[src/rtl/nw_bandless_scorer.sv]
// Needleman-Wunsch global alignment scorer, one DP row per clock.
// Full-width rows (no band), saturating signed arithmetic throughout.
module nw_bandless_scorer #(
    parameter int MAXLEN   = 16,
    parameter int CWIDTH   = 2,
    parameter int SWIDTH   = 16,
    parameter int MATCH    = 1,
    parameter int MISMATCH = -1,
    parameter int INDEL    = -1,
    localparam int LW      = $clog2(MAXLEN + 1)
) (
    input  logic                       clk,
    input  logic                       rst_n,
    input  logic                       in_valid,
    output logic                       in_ready,
    input  logic [MAXLEN*CWIDTH-1:0]   s1,
    input  logic [MAXLEN*CWIDTH-1:0]   s2,
    input  logic [LW-1:0]              len1,
    input  logic [LW-1:0]              len2,
    output logic                       out_valid,
    input  logic                       out_ready,
    output logic signed [SWIDTH-1:0]   score,
    output logic                       busy
);

    typedef enum logic [1:0] {
        IDLE,
        ROW,
        DONE
    } state_t;

    localparam logic signed [63:0] SMAX = (64'sd1 <<< (SWIDTH - 1)) - 64'sd1;
    localparam logic signed [63:0] SMIN = -(64'sd1 <<< (SWIDTH - 1));

    state_t r_state;
    state_t w_next;

    logic [MAXLEN*CWIDTH-1:0]  r_s1;
    logic [MAXLEN*CWIDTH-1:0]  r_s2;
    logic [LW-1:0]             r_len1;
    logic [LW-1:0]             r_len2;
    logic [LW-1:0]             r_i;
    logic signed [SWIDTH-1:0]  r_h [0:MAXLEN];
    logic signed [SWIDTH-1:0]  r_score;

    logic [LW-1:0]             w_l1;
    logic [LW-1:0]             w_l2;
    logic                      w_zero;
    logic [CWIDTH-1:0]         w_a;
    logic signed [SWIDTH-1:0]  w_new [0:MAXLEN];
    logic signed [SWIDTH-1:0]  w_fin;

    function automatic logic signed [SWIDTH-1:0] f_sat(
        input logic signed [63:0] v
    );
        logic signed [63:0] c;
        if (v > SMAX) begin
            c = SMAX;
        end else if (v < SMIN) begin
            c = SMIN;
        end else begin
            c = v;
        end
        return SWIDTH'(c);
    endfunction

    function automatic logic signed [SWIDTH-1:0] f_add(
        input logic signed [SWIDTH-1:0] a,
        input int                       b
    );
        return f_sat(64'(a) + 64'(b));
    endfunction

    // n * INDEL, clamped; equals n saturating additions of INDEL
    function automatic logic signed [SWIDTH-1:0] f_mul(
        input logic signed [63:0] n
    );
        return f_sat(n * 64'(INDEL));
    endfunction

    function automatic logic signed [SWIDTH-1:0] f_max(
        input logic signed [SWIDTH-1:0] a,
        input logic signed [SWIDTH-1:0] b
    );
        return (a > b) ? a : b;
    endfunction

    assign w_l1   = (len1 > LW'(MAXLEN)) ? LW'(MAXLEN) : len1;
    assign w_l2   = (len2 > LW'(MAXLEN)) ? LW'(MAXLEN) : len2;
    assign w_zero = (w_l1 == '0) || (w_l2 == '0);

    // Next DP row from the stored row; left-to-right chain in one cycle
    always_comb begin
        w_a = '0;
        for (int k = 0; k < MAXLEN; k++) begin
            if (r_i == LW'(k + 1)) begin
                w_a = r_s1[k*CWIDTH +: CWIDTH];
            end
        end
        w_new[0] = f_mul(64'($signed({1'b0, r_i})));
        for (int j = 1; j <= MAXLEN; j++) begin
            w_new[j] = f_max(
                f_max(f_add(r_h[j], INDEL), f_add(w_new[j-1], INDEL)),
                f_add(r_h[j-1],
                      (w_a == r_s2[(j-1)*CWIDTH +: CWIDTH]) ? MATCH : MISMATCH));
        end
    end

    assign w_fin = w_new[r_len2];

    // State register
    always_ff @(posedge clk or negedge rst_n) begin
        if (!rst_n) begin
            r_state <= IDLE;
        end else begin
            r_state <= w_next;
        end
    end

    // Next-state selection
    always_comb begin
        w_next = r_state;
        unique case (r_state)
            IDLE: begin
                if (in_valid) begin
                    w_next = w_zero ? DONE : ROW;
                end
            end
            ROW: begin
                if (r_i == r_len1) begin
                    w_next = DONE;
                end
            end
            DONE: begin
                if (out_ready) begin
                    w_next = IDLE;
                end
            end
            default: w_next = IDLE;
        endcase
    end

    // Job capture, row buffer update and final score
    always_ff @(posedge clk or negedge rst_n) begin
        if (!rst_n) begin
            r_s1    <= '0;
            r_s2    <= '0;
            r_len1  <= '0;
            r_len2  <= '0;
            r_i     <= '0;
            r_score <= '0;
            for (int j = 0; j <= MAXLEN; j++) begin
                r_h[j] <= '0;
            end
        end else begin
            unique case (r_state)
                IDLE: begin
                    if (in_valid) begin
                        r_s1   <= s1;
                        r_s2   <= s2;
                        r_len1 <= w_l1;
                        r_len2 <= w_l2;
                        r_i    <= LW'(1);
                        for (int j = 0; j <= MAXLEN; j++) begin
                            r_h[j] <= f_mul(64'(j));
                        end
                        if (w_zero) begin
                            r_score <= f_mul(64'($signed({1'b0, w_l1}))
                                           + 64'($signed({1'b0, w_l2})));
                        end
                    end
                end
                ROW: begin
                    for (int j = 0; j <= MAXLEN; j++) begin
                        r_h[j] <= w_new[j];
                    end
                    if (r_i == r_len1) begin
                        r_score <= w_fin;
                    end else begin
                        r_i <= r_i + LW'(1);
                    end
                end
                default: begin
                end
            endcase
        end
    end

    assign in_ready  = (r_state == IDLE);
    assign out_valid = (r_state == DONE);
    assign busy      = (r_state != IDLE);
    assign score     = r_score;

endmodule

[config.mk]
export PLATFORM = ihp-sg13g2
export DESIGN_NAME = nw_bandless_scorer
export DESIGN_NICKNAME = d
export VERILOG_FILES = /design/src/rtl/nw_bandless_scorer.sv
export SDC_FILE = /design/constraint.sdc
export NUM_CORES = 2
export LEC_CHECK = 0
export BUFFER_PORTS_ARGS = -buffer_cell sg13g2_buf_4
export CAP_MARGIN = 30
export CORE_MARGIN = 20
export CORE_UTILIZATION = 35
export DETAILED_ROUTE_END_ITERATION = 10
export GPL_ROUTABILITY_DRIVEN = 0
export SLEW_MARGIN = 20
export SYNTH_ARGS = -nofsm -noshare
export SYNTH_HDL_FRONTEND = slang
export SYNTH_SLANG_ARGS = --single-unit
[constraint.sdc]
create_clock -name clk -period 77.6 [get_ports clk]
set_clock_uncertainty 0.1 [all_clocks]
set_input_delay 0 -clock clk [delete_from_list [all_inputs] [get_ports clk]]
set_output_delay 0 -clock clk [all_outputs]
set_load 0.02 [all_outputs]
==> impl_metrics.toml <==
[timing]
finalCritPeriodShare = 0.624
rsz0062_at_grt = "no"
tightest_slew_ns = 0.927
setup_viol = 0
max_freq_mhz = 20.7
final.setup.tns_ns = 0
period_needed_ns = 48.42
report.final.hold_viol_count = 0
finalMaxSlewViolations = 0
drv_fanout = 0
relSlewSlack = 0.630

[floorplan]
initial_core_util = 0.352
fp.dieW_um = 682
nWellTaps = 0
die_area_um2 = 465000
io_pins = 97
row_count = 169
die_h_um = 682
core_um2 = 410000

[layout]
antenna_cells = 0
drive_gt1_frac = 0.0591
syn2layout_area_growth_pct = -10.0
fin_area_um2 = 130000
final_util = 0.317
nets = 11100
layout.cells.non_filler = 11000

[setup_path]
crit_fanout = 8
reg2regPathDepth = 256
r2r_end = "score[6]$_DFFE_PN0P_"
cpMostUsedCell = "buf_1"
max_stage_delay_ns = 0.57
rrSetupSlack_ns = 29.18
cp-start-kind = "flip-flop"
r2r-start = "r_i[2]$_DFFE_PN0P_"
critPathArrivalTime_ns = 48.51
criticalPathCategory = "reg2reg"
end_kind = "flip-flop"
crit_required_ns = 77.68
critPathSlowestCell = "o21ai_1"

[global_route]
grt_pass1_wl_um = 558000
antenna_found_initial = 2
grt_pass1_vias = 76100
grtUsageTotal = 0.100
grt-ovfl-total = 0
grt_max_degree = 9

[synthesis]
syn_nets = 12000
synthTopCellsByArea = "dfrbpq_1 12%, xnor2_1 8.1%, o21ai_1 6.7%"
synth_mux_area_frac = 0.0926
synth_comb_area_leader = "simple AND/OR/NAND/NOR gates"
yosys_most_used_dff = "dfrbpq_1"
synthMostInstantiatedCell = "o21ai_1"
synthSimpleGateAreaFrac = 0.264
synth_area_um2 = 144000
synth-compound-area-share = 0.214
yosys_warnings = 1
postSynthCellCount = 11900
synth_area_leader_cell = "dfrbpq_1"
synth_seq_cells = 359
synth_common_cells = "1067 x o21ai_1, 1044 x nor2_1, 845 x nand2_1, 839 x buf_1, 829 x a21oi_1"
synth.avg_cell_area_um2 = 12.1
synth_top_area_share = 0.122
yosys.cell_types.count = 50
synth-xor-area-share = 0.101
yosysSeqAreaShare = 0.122

[clock_tree]
clock_sinks = 359
clock_latency_ns = 0.33
htreeDepth = 3
cts_root_buf = "buf_16"
clockBufferDepth = 3
clk_pin_slew_ns = 0.02
tritoncts = "built"
cts_buffers = 55

[detailed_routing]
dr_total_vias = 82000
ant_nets = 0
first_pass_iters = 6
wl_metal4_um = 39500
drc = 0
drt_iter0_markers = 7434
wl_um = 380000
wl_per_cell_um = 34.5
avgViaCountPerCell = 7.45
wl_metal3_um = 166000
wl_metal2_um = 174000

[place]
place_hpwl_um = 318000
place_area_um2 = 126000
portBuffers = 96
dp.cells = 10800

[hold_path]
hold_class = "in2async"

[flow_run]
max_cap_violations = 0

[run_status]
status = "finished, final reports clean"
-- cells in the final DEF, fill, tap and decap left out, types with 96 or more instances in the layout --
| cell type | n |
|---|---|
| a21o_1 | 275 |
| a21oi_1 | 829 |
| a221oi_1 | 281 |
| a22oi_1 | 432 |
| and2_1 | 223 |
| buf_1 | 736 |
| buf_4 | 96 |
| dfrbpq_1 | 359 |
| dlygate4sd3_1 | 102 |
| inv_1 | 704 |
| mux2_1 | 531 |
| nand2_1 | 845 |
| nand2b_1 | 216 |
| nand3_1 | 382 |
| nand4_1 | 147 |
| nor2_1 | 1044 |
| nor2b_1 | 144 |
| nor3_1 | 325 |
| nor4_1 | 120 |
| o21ai_1 | 1067 |
| or2_1 | 221 |
| xnor2_1 | 809 |
| xor2_1 | 193 |
-- logic make-up after synthesis --
group | after synthesis
buffers and inverters | 2678
AND/OR/NAND/NOR | 4244
multiplexers | 670
XOR/XNOR | 1002
AO/OA/AOI/OAI | 2983
flip-flops | 359
-- worst max path at each step --
stage,start,to
floorplan,r_i[1]$_DFFE_PN0P_,score[8]$_DFFE_PN0P_
global placement,r_i[2]$_DFFE_PN0P_,score[6]$_DFFE_PN0P_
detailed placement,r_i[2]$_DFFE_PN0P_,score[6]$_DFFE_PN0P_
CTS,r_i[2]$_DFFE_PN0P_,score[11]$_DFFE_PN0P_
global route,r_i[2]$_DFFE_PN0P_,score[11]$_DFFE_PN0P_
finish,r_i[2]$_DFFE_PN0P_,score[6]$_DFFE_PN0P_
-- metal layers --
layer	track usage	vias up	share of wire
Metal1	-	38500	-
Metal2	0.240	39000	0.46
Metal3	0.158	4434	0.44
Metal4	0.0121	110	0.10
Metal5	0.000540	-	0.0030
-- final cells by class --
cell class,instances,area (um^2)
inverters,758,4280
multi-input cells,8899,97000
repair buffers,935,8410
flip-flops and latches,359,17600
clock buffers,58,2630
clock inverters,3,18.1
fillers,28100,280000
-- repair_timing --
item / CTS / global route
hold buffers: 101 / 1
setup buffers: 0 / 0
resized for setup: 0 / 0
endpoints found under the hold margin: 83 / 1
-- stage by stage --
step           hold WS [ns]  setup slack [ns]
2_1_floorplan      -0.00443             45.29
3_3_place_gp         0.0824             31.83
3_5_place_dp         0.0851             30.55
4_1_cts            0.000402             30.31
5_1_grt             0.00217             25.91
6_report              0.148             29.18
-- critical path: cells and delay by family, from the launching register on --
kind / cells / cell delay [ns]
AOI/OAI and AO/OA: 88 / 16.25
muxes: 19 / 4.40
DFF: 1 / 0.18
and+or+nand+nor: 76 / 12.90
buffers and inverters: 66 / 13.25
xor gates and xnor gates: 7 / 1.15
-- flip-flops by register name, summed over array words and instances (netlist names) --
register	count
r_len2	5
score	16
r_state	2
r_s2	32
r_h	262
r_s1	32
r_len1	5
r_i	5
Power is left out: the tool's default activity adds up to more than one toggle a clock period on the data nets, which glitch-free logic cannot reach.
